`config.mk`:
```
export PLATFORM = ihp-sg13g2
export DESIGN_NAME = mult4_seq_flat
export DESIGN_NICKNAME = d
export VERILOG_FILES = /design/src/rtl/mult_pkg.sv /design/src/rtl/mult4_seq_if.sv /design/src/rtl/mult_full_adder.sv /design/src/rtl/mult4_seq.sv /design/src/flat_wrapper.sv
export SDC_FILE = /design/constraint.sdc
export NUM_CORES = 1
export LEC_CHECK = 0
export ABC_AREA = 1
export ABC_CLOCK_PERIOD_IN_PS = 1500
export BUFFER_PORTS_ARGS = -buffer_cell sg13g2_buf_2
export CELL_PAD_IN_SITES_DETAIL_PLACEMENT = 1
export CELL_PAD_IN_SITES_GLOBAL_PLACEMENT = 1
export CORE_AREA = 20 20 83 86
export CTS_CLUSTER_SIZE = 4
export DETAILED_ROUTE_END_ITERATION = 16
export DIE_AREA = 0 0 103 106
export GPL_TIMING_DRIVEN = 0
export MAX_ROUTING_LAYER = Metal4
export PLACE_DENSITY = 0.75
export SETUP_SLACK_MARGIN = 0.15
export SLEW_MARGIN = 0
export SYNTH_ARGS = -nofsm -noshare
export SYNTH_HDL_FRONTEND = slang
export SYNTH_SLANG_ARGS = --single-unit
export TNS_END_PERCENT = 1
```
`constraint.sdc`:
```
create_clock -name clk -period 1.5 [get_ports clk]
set_clock_uncertainty 0.05 [all_clocks]
set_input_delay 0.075 -clock clk [delete_from_list [all_inputs] [get_ports clk]]
set_output_delay 0.075 -clock clk [all_outputs]
set_load 0.005 [all_outputs]
```
`src/rtl/mult_pkg.sv`:
```
// Shared constants for the multiplier family.
//   MULT4_W : operand width of the nibble multiplier
//   PROD_W  : full unsigned product width (2*MULT4_W)
package mult_pkg;
  localparam int MULT4_W = 4;
  localparam int PROD_W  = 2 * MULT4_W;

  function automatic int prod_width(input int w);
    return 2 * w;
  endfunction
endpackage

```
`src/rtl/mult4_seq_if.sv`:
```
// Operand/result bundle for mult4_seq.
//   a, b      : unsigned operands (W bits)
//   in_valid  : operands valid this cycle
//   product   : registered a*b (2*W bits)
//   out_valid : product holds a new result this cycle
// master drives operands, slave (the multiplier) drives results.
interface mult4_seq_if
  import mult_pkg::*;
#(
  parameter int W = MULT4_W
);
  logic [W-1:0]   a;
  logic [W-1:0]   b;
  logic           in_valid;
  logic [2*W-1:0] product;
  logic           out_valid;

  modport master (output a, b, in_valid, input  product, out_valid);
  modport slave  (input  a, b, in_valid, output product, out_valid);
endinterface

```
`src/rtl/mult_full_adder.sv`:
```
// One-bit full adder cell of the array multiplier.
//   a, b, cin -> sum, cout
module mult_full_adder (
  input  logic a,
  input  logic b,
  input  logic cin,
  output logic sum,
  output logic cout
);
  assign sum  = a ^ b ^ cin;
  assign cout = (a & b) | (cin & (a ^ b));
endmodule

```
`src/rtl/mult4_seq.sv`:
```
// Unsigned W x W array multiplier with a single output register.
//   clk, rst_n : rising-edge clock, async active-low reset
//   bus        : slave side of mult4_seq_if (a, b, in_valid in;
//                product, out_valid out), latency exactly one cycle
// AND partial products feed (W-1) ripple-carry rows of full adders;
// each row retires its LSB as one product bit and passes the rest
// (plus its carry) down to the next row.
module mult4_seq
  import mult_pkg::*;
#(
  parameter int W = MULT4_W
) (
  input  logic         clk,
  input  logic         rst_n,
  mult4_seq_if.slave   bus
);
  logic [W-1:0][W-1:0] pp;    // pp[i][j] = a[j] & b[i]
  logic [W-1:0][W-1:0] s;     // running sum after row i
  logic [W-1:0]        rc;    // carry out of row i
  logic [2*W-1:0]      prod_c;
  logic [2*W-1:0]      prod_q;
  logic                vld_q;

  for (genvar i = 0; i < W; i++) begin : g_pp
    assign pp[i] = bus.a & {W{bus.b[i]}};
  end

  // Row 0 is the first partial product unchanged, no carry.
  assign s[0]  = pp[0];
  assign rc[0] = 1'b0;

  for (genvar i = 1; i < W; i++) begin : g_row
    logic [W:0]   cy;
    logic [W-1:0] y;
    assign cy[0] = 1'b0;
    // Previous row shifted right by one; its carry becomes the new MSB.
    assign y     = {rc[i-1], s[i-1][W-1:1]};
    for (genvar j = 0; j < W; j++) begin : g_fa
      mult_full_adder u_fa (
        .a    (pp[i][j]),
        .b    (y[j]),
        .cin  (cy[j]),
        .sum  (s[i][j]),
        .cout (cy[j+1])
      );
    end
    assign rc[i] = cy[W];
  end

  // Low bits retire one per row; the last row supplies the top W+1 bits.
  for (genvar i = 0; i < W-1; i++) begin : g_lo
    assign prod_c[i] = s[i][0];
  end
  assign prod_c[2*W-2:W-1] = s[W-1];
  assign prod_c[2*W-1]     = rc[W-1];

  // product only updates on a valid edge so the last result stays visible.
  always_ff @(posedge clk or negedge rst_n) begin
    if (!rst_n) begin
      prod_q <= '0;
      vld_q  <= 1'b0;
    end else begin
      vld_q <= bus.in_valid;
      if (bus.in_valid) prod_q <= prod_c;
    end
  end

  assign bus.product   = prod_q;
  assign bus.out_valid = vld_q;
endmodule

```
`src/flat_wrapper.sv`:
```
// flat-port wrapper written by rule: the top's interface ports become plain ports
module mult4_seq_flat import mult_pkg::*;
#(
  parameter int W = MULT4_W
)
  (clk, rst_n, bus_a, bus_b, bus_in_valid, bus_product, bus_out_valid);
  mult4_seq_if #(.W(W)) bus_i ();
  input  logic clk;
  input  logic rst_n;
  input wire logic [$bits(bus_i.a)-1:0] bus_a;
  input wire logic [$bits(bus_i.b)-1:0] bus_b;
  input wire logic [$bits(bus_i.in_valid)-1:0] bus_in_valid;
  output wire logic [$bits(bus_i.product)-1:0] bus_product;
  output wire logic [$bits(bus_i.out_valid)-1:0] bus_out_valid;
  assign bus_i.a = bus_a;
  assign bus_i.b = bus_b;
  assign bus_i.in_valid = bus_in_valid;
  assign bus_product = bus_i.product;
  assign bus_out_valid = bus_i.out_valid;
  mult4_seq #(.W(W)) u_core (.clk(clk), .rst_n(rst_n), .bus(bus_i));
endmodule
```
# ---- After elaboration in Yosys (flattened, before gate mapping)
# Cells that the tools add are included.
dict set report op_classes {
  bitwise_logic 52
}
# operator n
set op_table {}
lappend op_table {{$and 1x1->1} 20}
lappend op_table {{$xor 1x1->1} 20}
lappend op_table {{$and 4x4->4} 4}
lappend op_table {{$or 1x1->1} 8}
dict set report totals {
  ff_bits 9
  inputBits 11
  out_inout_bits 9
}

# ---- Logic depth before layout (Yosys ltp)
# Gate-level depths: netlist of the first run.
dict set report logic_depth {
  word_depth 16
  depth_mapped 17
}

# ---- Modules after synthesis
# Synthesis of the first run repeated with hierarchy kept, for this count alone.
dict set report unflattened {
  cells_unflattened 197
  hier_area_um2 1928.7
}
# module instances cells_per_inst area_each_um2
set modules_own_cells {}
lappend modules_own_cells {mult_full_adder 12 11 88.9}
lappend modules_own_cells {mult4_seq 1 65 861.8}

# ---- Worst setup path after synthesis of the first run
# No wires, ideal clock.
dict set report synth_path {
  kind {input -> register}
  start {in bus_a[2]}
  end {reg u_core.prod_q[7], in the netlist u_core.bus.product[7]}
  setup_ns 0.116
  arrival_ns 1.108
  required_time_ns 1.334
  path_slack_ns 0.226
  path_stages 14
  cell_sequence {nand2_2 -> xnor2_1 -> nor2_2 -> o21ai_1 -> nor2b_2 -> a21oi_2 -> nand3_1 -> a21oi_1 -> inv_1 -> o21ai_1 -> nand2_2 -> nand2_2 -> nand2_2 -> nand2_2}
}
dict set report synth_between {
  elab_chain_len 16
}
# item line_no
set synth_lines {}
lappend synth_lines {{from (decl)} flat_wrapper.sv:10} ;# input wire logic [$bits(bus_i.a)-1:0] bus_a;
lappend synth_lines {{$and 4x4->4} mult4_seq.sv:25} ;# assign pp[i] = bus.a & {W{bus.b[i]}};
lappend synth_lines {{$xor 1x1->1} {mult_full_adder.sv:10, mult_full_adder.sv:11}}
lappend synth_lines {{$and 1x1->1} mult_full_adder.sv:11} ;# assign cout = (a & b) | (cin & (a ^ b));
lappend synth_lines {{$or 1x1->1} mult_full_adder.sv:11}
lappend synth_lines {{$and 1x1->1 / $xor 1x1->1 (equally long branches)} {mult_full_adder.sv:11, mult_full_adder.sv:10}}
lappend synth_lines {{$or 1x1->1 / $xor 1x1->1 (equally long branches)} {mult_full_adder.sv:11, mult_full_adder.sv:10}}
lappend synth_lines {{$xor 1x1->1 / $and 1x1->1 (equally long branches)} {mult_full_adder.sv:10, mult_full_adder.sv:11}}
lappend synth_lines {{$xor 1x1->1 / $or 1x1->1 (equally long branches)} {mult_full_adder.sv:10, mult_full_adder.sv:11}}
lappend synth_lines {{$xor 1x1->1 / $and 1x1->1 (equally long branches)} {mult_full_adder.sv:10, mult_full_adder.sv:11}}
lappend synth_lines {{$xor 1x1->1 / $or 1x1->1 (equally long branches)} mult_full_adder.sv:11}
lappend synth_lines {{$and 1x1->1 / $xor 1x1->1 (equally long branches)} {mult_full_adder.sv:11, mult_full_adder.sv:10}}
lappend synth_lines {{$or 1x1->1 / $xor 1x1->1 (equally long branches)} mult_full_adder.sv:11}
lappend synth_lines {{$and 1x1->1} mult_full_adder.sv:11}
lappend synth_lines {{$or 1x1->1} mult_full_adder.sv:11}
lappend synth_lines {{$and 1x1->1} mult_full_adder.sv:11}
lappend synth_lines {{$or 1x1->1 (*)} mult_full_adder.sv:11}
lappend synth_lines {{to (signal assigned)} mult4_seq.sv:64} ;# if (bus.in_valid) prod_q <= prod_c;
lappend synth_lines {{to (decl)} mult4_seq.sv:21} ;# logic [2*W-1:0] prod_q;
# Mark *: on every way between the ends. The rest lies on a longest branch, timed or not.
# A chain may end at the register's enable or synchronous reset.

# ---- Worst setup path in the final report of the first run
dict set report layout_path {
  start {in bus_b[0]}
  end {reg u_core.prod_q[7], in the netlist u_core.bus.product[7]}
}
dict set report layout_between {
  elab_chain_len 16
}
# item line_no
set layout_lines {}
lappend layout_lines {{from (decl)} flat_wrapper.sv:11} ;# input wire logic [$bits(bus_i.b)-1:0] bus_b;
lappend layout_lines {{$and 4x4->4 (*)} mult4_seq.sv:25}
lappend layout_lines {{$and 1x1->1 / $xor 1x1->1 (equally long branches)} {mult_full_adder.sv:11, mult_full_adder.sv:10}}
lappend layout_lines {{$and 1x1->1} mult_full_adder.sv:11}
lappend layout_lines {{$or 1x1->1} mult_full_adder.sv:11}
lappend layout_lines {{$and 1x1->1 / $xor 1x1->1 (equally long branches)} {mult_full_adder.sv:11, mult_full_adder.sv:10}}
lappend layout_lines {{$or 1x1->1 / $xor 1x1->1 (equally long branches)} {mult_full_adder.sv:11, mult_full_adder.sv:10}}
lappend layout_lines {{$xor 1x1->1 / $and 1x1->1 (equally long branches)} {mult_full_adder.sv:10, mult_full_adder.sv:11}}
lappend layout_lines {{$xor 1x1->1 / $or 1x1->1 (equally long branches)} {mult_full_adder.sv:10, mult_full_adder.sv:11}}
lappend layout_lines {{$xor 1x1->1 / $and 1x1->1 (equally long branches)} {mult_full_adder.sv:10, mult_full_adder.sv:11}}
lappend layout_lines {{$xor 1x1->1 / $or 1x1->1 (equally long branches)} mult_full_adder.sv:11}
lappend layout_lines {{$and 1x1->1 / $xor 1x1->1 (equally long branches)} {mult_full_adder.sv:11, mult_full_adder.sv:10}}
lappend layout_lines {{$or 1x1->1 / $xor 1x1->1 (equally long branches)} mult_full_adder.sv:11}
lappend layout_lines {{$and 1x1->1} mult_full_adder.sv:11}
lappend layout_lines {{$or 1x1->1} mult_full_adder.sv:11}
lappend layout_lines {{$and 1x1->1} mult_full_adder.sv:11}
lappend layout_lines {{$or 1x1->1 (*)} mult_full_adder.sv:11}
# Marks and branches as above.

==> results of run 1 <==
worst max path at each step:
| stage | start | to | slack (ps) | depth (start not counted) |
|---|---|---|---|---|
| 2_1_floorplan | bus_a[2] | u_core.bus.product[7] | 230 | 14 |
| 3_3_place_gp | bus_a[2] | u_core.bus.product[7] | -8 | 15 |
| 3_5_place_dp | bus_a[2] | u_core.bus.product[7] | -130 | 15 |
| 4_1_cts | bus_b[0] | u_core.bus.product[7] | 150 | 16 |
| 5_1_grt | bus_a[2] | u_core.bus.product[6] | 20 | 17 |
| 6_report | bus_b[0] | u_core.bus.product[7] | 150 | 18 |
worst reg2reg max path, stage by stage (launching register included):
cell and delay [ps]:
dfrbpq_1 190, inv_1 40, o21ai_1 80
layout by cell type, fill, tap and decap left out, types with 4 or more instances in the layout:
master,netlist,final
buf_8,1,5
nand2_2,13,16
xnor2_1,8,8
o21ai_1,7,7
nor2_1,5,5
nand3_1,8,8
nand2_1,29,26
a21oi_2,4,7
buf_2,0,19
nor2_2,4,4
buf_1,0,11
inv_1,12,13
dfrbpq_1,9,9
timing repair:
item | 4_1_cts | 5_1_grt
setup endpoints to repair | 3 | 4
pin swaps | 13 | 17
setup buffers | 6 | 6
hold endpoints to repair | 1 | 0
hold buffers | 1 | 0
gates resized for setup | 6 | 15
layer usage:
| layer | wire length, microns | up-vias | track usage [%] |
|---|---|---|---|
| Metal5 | 0 | - | - |
| Metal4 | 13 | 0 | 0 |
| Metal3 | 1220 | 4 | 5.63 |
| Metal2 | 1900 | 343 | 11.4 |
| Metal1 | - | 462 | - |
stage by stage:
stage | cells | total power, mW | TNS (ps)
finish | 157 | 0.655 | 0
global route | 157 | 0.692 | 0
CTS | 151 | 0.638 | 0
detailed placement | 140 | 0.542 | -310
global placement | 138 | 0.534 | -7.95
floorplan | 119 | 0.476 | 0
where the power goes:
group	switching, mW	internal, mW
Combinational	0.0968	0.0993
Clock	0.0481	0.0416
Sequential	0.00953	0.359
Total	0.154	0.500
cell type report:
type	instances	area share, %
multi-input combinational	96	49.1
sequential	9	22.5
timing repair buffer	34	21.8
inverter	13	3.71
clock buffer	3	1.39
buffer	1	1.20
clock inverter	1	0.278
cell families (layout without fill, tap and decap cells):
family                 Yosys count  in the layout
AO/OA/AOI/OAI                   18             18
flip-flops                       9              9
XOR/XNOR                         9              9
AND/OR/NAND/NOR                 69             69
buffers and inverters           14             52
registers in the layout (all words and copies together), names as in the netlist:
signal,flops
u_core.bus.product,8
u_core.bus.out_valid,1
==> summary.md, run 1 <==
| Metric | Value |
|---|---|
| Worst min path class | `in2async` |
| Status | `complete, no violations` |
| Worst path buffer plus inverter count | `4` |
| Final RePlAce weighted congestion | `0.650` |
| Clk sinks | `9` |
| Clk pin slew, worst setup/hold paths | `50 ps` |
| # H-tree levels | `1` |
| Vias in the first global route | `872` |
| Post-DP Area | `1660 sq um` |
| RSZ-0062 raised after global routing | `true` |
| Setup crit end kind | `flip-flop` |
| Initial Util | `39.0%` |
| Reg2reg start | `u_core.bus.product[2]` |
| Fin util | `51.9%` |
| Leak | `110 nW` |
| Max Freq | `0.740 GHz` |
| PortBufs | `19` |
| Num CTS Buffers | `3` |
| Pwr/cell area | `334 nW/um^2` |
| Slowest stage cell, crit path | `nand2b_2` |
| Yosys warns | `1` |
| Period utilization | `90.0%` |
| Worst VDD drop | `718 uV` |
| Later-pin clock latency in the skew report | `160 ps` |
| Synth Register Bits | `9` |
| Worst-margin pin slew | `204 ps` |
| Final setup violating endpoints | `0` |
| # diodes | `0` |
| First-pass DRT Iterations | `4` |
| TritonCTS clock tree | `done` |
| Largest net degree at the start of global routing | `9` |
| Max-slew violations | `0` |
| Max Cap Viol | `0` |
| Die H | `106 microns` |
| Gate Count Post-Synth | `119` |
| Total gr overflow | `0` |
| Mux contribution to synthesized area | `0%` |
| Top FF cell, synth | `dfrbpq_1` |
| Compound-Gate Fraction of Synth Area | `12.9%` |
| # nets final | `169` |
| Max-fanout violation count | `0` |
| Routed Antenna Nets | `0` |
| Iter 0 DRT Violations | `16` |
| Largest family of logic cells by synthesized area | `simple AND/OR/NAND/NOR gates` |
| Sequential share of the synthesized area | `30.0%` |
| FF-to-FF End | `u_core.bus.product[2]` |
| Seq. cell area | `441 sq um` |
| Core area | `3770 sq um` |
| Detail Placement HPWL | `2550 microns` |
| Chip Width | `103 microns` |
| Vias/cell | `5.15` |
| Global-route wire length before repair | `4980 microns` |
| Wirelength per Cell | `19.9 microns` |
| Syn avg cell area | `12.4 sq um` |
| Fraction of layout cells with a size suffix above 1 | `36.9%` |
| Post-synthesis xor/xnor area fraction | `8.88%` |
| Syn nets | `130` |
| CP required | `1490 ps` |
| Worst Path Max Fanout | `5` |
| Post-route cell area | `1960 sq um` |
| Ports | `20` |
| Area leader, netlist | `dfrbpq_1` |
| Die Area | `10900 sq um` |
| Worst-path cell chain | `buf_8 -> nand2_2 -> a21oi_2 -> inv_2 -> nor2_2 -> o21ai_1 -> buf_2 -> nor2b_2 -> a21oi_2 -> buf_1 -> nand2b_2 -> nand2_2 -> nor2b_2 -> o21ai_1 -> nand2_2 -> nand2_2 -> nand2_2 -> nand2_2` |
| Hold_ws | `36.0 ps` |
| Slew HR | `91.9%` |
| Crit path max-delay family | `simple AND/OR/NAND/NOR gates` |
| Post-synth top area share | `30.0%` |
| Layout area overhead | `33.0%` |
| WS Path Type | `in2reg` |
| Reg2Reg Depth | `2` |
| WL final | `3130 microns` |
| Gr usage total | `5.67%` |
| Final critical-path required period | `1350 ps` |
| Most common cell in the netlist | `nand2_1` |
| Pre-CTS WS | `-126 ps` |
| Max stage delay on crit path | `120 ps` |
| Clock Tree Buf Depth | `2` |
| Top post-synthesis cells by area | `dfrbpq_1 (30%), nand2_1 (14%), nand2_2 (9.6%)` |
| Vias | `809` |
| Yosys cell types | `21` |
| Multi-input gate area | `962 sq um` |
| CTS root buf | `buf_2` |
| Worst setup margin | `150 ps` |
| FP Rows | `16` |
| Simple-gate share of the synthesized area | `41.7%` |
| CP startpoint kind | `primary input` |
| CP Data Arrival Time | `1340 ps` |
| R2R Setup Slk | `1010 ps` |
| Layout fillers | `282` |
| Antenna violations before repair | `0` |
| Synth cell count leaders | `nand2_1 (29), nand2_2 (13), inv_1 (12)` |
| Hold Vio Cnt, Final | `0` |
| N_taps | `0` |
| DR DRC count | `0` |
| Most frequent CP cell | `nand2_2` |
| Area of the mapped netlist | `1470 sq um` |
Note: power is estimated with default switching activity, not from simulation.
==> run 2, diff against run 1 <==
--- a/config.mk
+++ b/config.mk
@@ -17,7 +17,6 @@
 export GPL_TIMING_DRIVEN = 0
 export MAX_ROUTING_LAYER = Metal4
 export PLACE_DENSITY = 0.75
-export SETUP_SLACK_MARGIN = 0.15
 export SLEW_MARGIN = 0
 export SYNTH_ARGS = -nofsm -noshare
 export SYNTH_HDL_FRONTEND = slang
==> run 2 against run 1 <==
Count of clock-buffer cells in the layout unchanged; critical path depth down 3; global-route usage down 0.23 points; hold slack about the same; sequential cell count unchanged.
==> summary.md, run 2 (same netlist as run 1, synthesis figures left out) <==
| Metric | Value |
|---|---|
| Status | `complete, no violations` |
| Vias in the first global route | `869` |
| Fraction of layout cells with a size suffix above 1 | `34.4%` |
| Most used cells in the layout excluding fill and tap cells | `nand2_1 (28), buf_2 (23), nand2_2 (14)` |
| Flop pwr share | `58.6%` |
| # nets final | `163` |
| Worst-path cell chain | `buf_2 -> nand2_2 -> xnor2_1 -> buf_1 -> xnor2_1 -> nor2b_1 -> o21ai_1 -> nand2_1 -> a21oi_1 -> a21oi_2 -> o21ai_1 -> nand2_2 -> nand2_2 -> nand2_2 -> nand2_2` |
| Worst VDD drop | `977 uV` |
| DR DRC count | `0` |
| Die H | `106 microns` |
| Worst-margin pin slew | `205 ps` |
| Final critical-path required period | `1400 ps` |
| Clock Tree Buf Depth | `2` |
| FF-to-FF End | `u_core.bus.product[2]` |
| Pwr/cell area | `357 nW/um^2` |
| Setup crit start | `bus_b[0]` |
| # H-tree levels | `1` |
| Final RePlAce weighted congestion | `0.650` |
| Vias/cell | `5.15` |
| Routed length on Metal2 | `1690 microns` |
| Max Cap Viol | `0` |
| Most frequent CP cell | `nand2_2` |
| Worst Path Max Fanout | `5` |
| Die Area | `10900 sq um` |
| Leak | `118 nW` |
| Num CTS Buffers | `3` |
| Reg2Reg Depth | `2` |
| Detail Placement HPWL | `2550 microns` |
| Total gr overflow | `0` |
| Layout area overhead | `19.7%` |
| # diodes | `0` |
| Gr usage total | `5.44%` |
| Largest net degree at the start of global routing | `9` |
| Global-route wire length before repair | `4840 microns` |
| Internal | `480 uW` |
| Reg2reg start | `u_core.bus.product[2]` |
| WL final | `2920 microns` |
| Core area | `3770 sq um` |
| Final setup violating endpoints | `0` |
| FP Rows | `16` |
| Routed Antenna Nets | `0` |
| Later-pin clock latency in the skew report | `160 ps` |
| Initial Util | `39.0%` |
| TritonCTS clock tree | `done` |
| N_taps | `0` |
| Fin Setup TNS | `0 ps` |
| Overall power | `630 uW` |
| Clk sinks | `9` |
| CP required | `1490 ps` |
| CP startpoint kind | `primary input` |
| End of the critical path | `u_core.bus.product[7]` |
| Fin util | `46.7%` |
| Setup crit end kind | `flip-flop` |
| Worst min path class | `in2async` |
| Max Freq | `0.714 GHz` |
| Clk pin slew, worst setup/hold paths | `50 ps` |
| Clock power share | `14.2%` |
| Most common cell after layout, fill and taps aside | `nand2_1` |
| Psw | `150 uW` |
| CTS root buf | `buf_2` |
| Max-slew violations | `0` |
| Combinational Power Share | `27.2%` |
| First-pass DRT Iterations | `4` |
| Period utilization | `93.4%` |
| Ports | `20` |
| Max stage delay on crit path | `170 ps` |
| Iter 0 DRT Violations | `23` |
| CP Data Arrival Time | `1390 ps` |
| Wirelength per Cell | `19.4 microns` |
| Max-fanout violation count | `0` |
| Max reg flops | `8` |
| PortBufs | `19` |
| Slowest stage cell, crit path | `xnor2_1` |
| Switching share of total power | `23.8%` |
| Vias | `777` |
| Antenna violations before repair | `0` |
| Hold Vio Cnt, Final | `0` |
| WS Path Type | `in2reg` |
| WL Metal3 | `1210 microns` |
| Slew HR | `91.8%` |
| Chip Width | `103 microns` |
| R2R Setup Slk | `1010 ps` |
| Routed Metal4 length | `20 microns` |
==> run 2: changes by cell type in the layout (fill, tap and decap cells not counted), sizes merged <==
cell and delta:
buf -6
==> run 2: worst max-delay path, delay by kind of cell <==
family	cells	cell delay, ps
xor+xnor	2	260
compound gates	4	440
buf+inv	2	210
simple gates	7	400
==> run 2: routing by layer <==
metal | vias up | global-route usage [%] | share of wire (%)
Metal5 | - | - | 0
Metal4 | 0 | 0 | 0.68
Metal3 | 4 | 5.66 | 41
Metal2 | 326 | 10.6 | 58
Metal1 | 447 | - | -
==> run 2: worst min path at each step <==
stage          slack, ps  cells past startpoint    startpoint               endpoint
2_1_floorplan         60                      0  bus_in_valid   u_core.bus.out_valid
3_3_place_gp         160                      1  bus_in_valid   u_core.bus.out_valid
3_5_place_dp         160                      1  bus_in_valid   u_core.bus.out_valid
4_1_cts               30                      1         rst_n  u_core.bus.product[7]
5_1_grt               30                      1         rst_n  u_core.bus.product[7]
6_report              40                      1         rst_n  u_core.bus.product[7]
==> run 2: area by class of cell <==
class	instances	area (sq um)
buffer	1	23.6
clock buffer	3	27.2
clock inverter	1	5.44
fill	291	2010
inverter	13	72.6
multi-input combinational	96	943
sequential	9	441
timing repair buffer	28	249
==> run 2: timing repair <==
action                                  4_1_cts  5_1_grt
setup buffers                                 0        6
hold endpoints to repair                      1        0
hold buffers                                  1        0
endpoints found under the setup margin        0        3
resized for setup                             0        2
==> run 2: power by group through the flow <==
stage | combinational (mW) | clock, mW | sequential (mW)
after global placement | 0.161 | 0 | 0.373
after global routing | 0.193 | 0.101 | 0.372
after floorplan | 0.103 | 0 | 0.373
after CTS | 0.169 | 0.0914 | 0.370
final | 0.171 | 0.0896 | 0.369
after detailed placement | 0.167 | 0 | 0.374
==> run 2: metrics by stage <==
step / cell area, sq um / cells / hold slack, ps / setup WS [ps]
6_report: 1760 / 151 / 36.0 / 98.7
5_1_grt: 1760 / 151 / 32.6 / -5.42
4_1_cts: 1710 / 145 / 34.6 / 32.8
3_5_place_dp: 1660 / 140 / 157 / -126
3_3_place_gp: 1640 / 138 / 156 / -7.95
2_1_floorplan: 1470 / 119 / 57.2 / 226
==> run 3, diff against run 2 <==
--- a/config.mk
+++ b/config.mk
@@ -10,13 +10,14 @@
 export BUFFER_PORTS_ARGS = -buffer_cell sg13g2_buf_2
 export CELL_PAD_IN_SITES_DETAIL_PLACEMENT = 1
 export CELL_PAD_IN_SITES_GLOBAL_PLACEMENT = 1
-export CORE_AREA = 20 20 83 86
+export CORE_MARGIN = 20
+export CORE_UTILIZATION = 30
 export CTS_CLUSTER_SIZE = 4
 export DETAILED_ROUTE_END_ITERATION = 16
-export DIE_AREA = 0 0 103 106
 export GPL_TIMING_DRIVEN = 0
 export MAX_ROUTING_LAYER = Metal4
-export PLACE_DENSITY = 0.75
+export PLACE_DENSITY = 0.61
+export REMOVE_ABC_BUFFERS = 1
 export SLEW_MARGIN = 0
 export SYNTH_ARGS = -nofsm -noshare
 export SYNTH_HDL_FRONTEND = slang
==> run 3 against run 2 <==
Die area grew 11%; hold slack lost 4.0 ps; sequential share of layout area shrank 0.26 points; sequential power is essentially flat; clock power grew 42%; via count grew 2.2%; final cell count shrank 1.3%; register-to-register slack gained 20 ps; largest cell class unchanged; critical path type unchanged.
==> summary.md, run 3 (same netlist as run 1, synthesis figures left out) <==
| Metric | Value |
|---|---|
| Status | `complete, no violations` |
| Routed Metal4 length | `25 microns` |
| Vias in the first global route | `893` |
| Max stage delay on crit path | `170 ps` |
| Fin Setup TNS | `0 ps` |
| Vias/cell | `5.33` |
| # nets final | `161` |
| FP Rows | `17` |
| Largest net degree at the start of global routing | `9` |
| Max-slew violations | `0` |
| Max reg flops | `8` |
| Max Freq | `0.739 GHz` |
| Worst path buffer plus inverter count | `1` |
| Layout area overhead | `21.0%` |
| TritonCTS clock tree | `done` |
| Top Usage Layer GRT | `Metal2` |
| Reg2reg start | `u_core.bus.product[0]` |
| Clk pin slew, worst setup/hold paths | `40 ps` |
| Worst setup margin | `147 ps` |
| Final cell count without fillers | `149` |
| Most common cell after layout, fill and taps aside | `nand2_1` |
| Hold Vio Cnt, Final | `0` |
| Final critical-path required period | `1350 ps` |
| Pwr/cell area | `375 nW/um^2` |
| PortBufs | `19` |
| Metal3 usage | `5.49%` |
| Setup crit start | `bus_a[3]` |
| Die H | `110 microns` |
| Most used cells in the layout excluding fill and tap cells | `nand2_1 (27), buf_2 (16), nand2_2 (15)` |
| Leak | `161 nW` |
| Wirelength per Cell | `19.7 microns` |
| Slew HR | `90.7%` |
| CP required | `1500 ps` |
| Final setup violating endpoints | `0` |
| Core area | `4470 sq um` |
| Later-pin clock latency in the skew report | `160 ps` |
| Clock Tree Buf Depth | `2` |
| Fraction of layout cells with a size suffix above 1 | `34.9%` |
| First-pass DRT Iterations | `4` |
| Pre-CTS WS | `-85.5 ps` |
| Chip Width | `110 microns` |
| # H-tree levels | `1` |
| Vias | `794` |
| Crit path max-delay family | `simple AND/OR/NAND/NOR gates` |
| CP Data Arrival Time | `1350 ps` |
| CP startpoint kind | `primary input` |
| Die Area | `12100 sq um` |
| Worst min path class | `in2async` |
| Worst-margin pin slew | `232 ps` |
| Dpl cells | `140` |
| Routed Antenna Nets | `0` |
| Gr usage total | `5.03%` |
| Total gr overflow | `0` |
| Worst Path Max Fanout | `4` |
| Max Cap Viol | `0` |
| Iter 0 DRT Violations | `39` |
| Slowest stage cell, crit path | `xnor2_1` |
| Overall power | `668 uW` |
| WL final | `2930 microns` |
| # diodes | `0` |
| Initial Util | `32.9%` |
| Num CTS Buffers | `3` |
| Ports | `20` |
| Worst-path cell chain | `buf_2 -> nand2_2 -> xnor2_1 -> nor2_2 -> o21ai_1 -> nor2b_2 -> a21oi_2 -> nand3_1 -> nand2_1 -> nor2b_2 -> o21ai_1 -> nand2_2 -> nand2_2 -> nand2_2 -> nand2_2` |
| WS Path Type | `in2reg` |
| N_taps | `0` |
| Detail Placement HPWL | `2530 microns` |
| Period utilization | `90.2%` |
| Global-route Metal2 utilization | `9.43%` |
| CTS root buf | `buf_4` |
| Global-route wire length before repair | `5160 microns` |
| WL Metal3 | `1340 microns` |
| DR DRC count | `0` |
| Antenna violations before repair | `0` |
| Most frequent CP cell | `nand2_2` |
| Max-fanout violation count | `0` |
| Final RePlAce weighted congestion | `0.621` |
| Routed length on Metal2 | `1570 microns` |
| Worst VDD drop | `2260 uV` |
| Metal4 Use GR | `0%` |
| Setup crit end kind | `flip-flop` |
| Clk sinks | `9` |
[run 3: changes by cell type in the layout (fill, tap and decap cells not counted), sizes merged]
cell,previous run,this run
buf,31,30
dlygate4sd3,1,0
[run 3: per-stage QoR]
stage | hold slack [ps] | util, % | instance area (sq um)
final | 32.0 | 39.8 | 1780
after detailed placement | 202 | 36.7 | 1640
after global placement | 226 | 36.2 | 1620
after CTS | 33.5 | 37.8 | 1690
after floorplan | 57.2 | - | 1450
after global routing | 29.7 | 39.8 | 1780
[run 3: worst register-to-register path, stage by stage (launching register included)]
cell and delay, ps:
dfrbpq_1 190, nand2_1 60, o21ai_1 40
[run 3: power breakdown]
part	switching, mW	total, mW	internal, mW
sequential	0.00911	0.370	0.360
clock	0.0521	0.127	0.0752
combinational	0.0916	0.171	0.0792
[run 3: layout make-up]
cell class / instances / area, sq um
clock buffers: 3 / 43.5
clock inverters: 1 / 5.44
fillers: 353 / 2690
inverters: 13 / 72.6
multi-input cells: 96 / 953
flip-flops and latches: 9 / 441
repair buffers: 27 / 265
[run 3: worst paths after layout]
kind | endpoint | slack (ps) | cells past startpoint
setup / recovery | u_core.bus.product[7] | 150 | 15
hold / removal | u_core.bus.product[7] | 30 | 1
setup reg to reg | u_core.bus.product[0] | 1030 | 2
hold reg to reg | u_core.bus.product[6] | 240 | 2
max in group asynchronous | u_core.bus.product[6] | 1070 | 2
min in group clk | u_core.bus.product[0] | 70 | 3
[run 3: per-layer routing]
layer,part of all wire (%),vias to the layer above
Metal5,0,-
Metal4,0.85,0
Metal3,46,2
Metal2,53,343
Metal1,-,449
[run 3: repair_timing]
| item | CTS | global route |
|---|---|---|
| endpoints found under the hold margin | 0 | 0 |
| hold buffers | 0 | 0 |
| endpoints found under the setup margin | 0 | 2 |
| setup buffers | 0 | 5 |
| resized for setup | 0 | 9 |
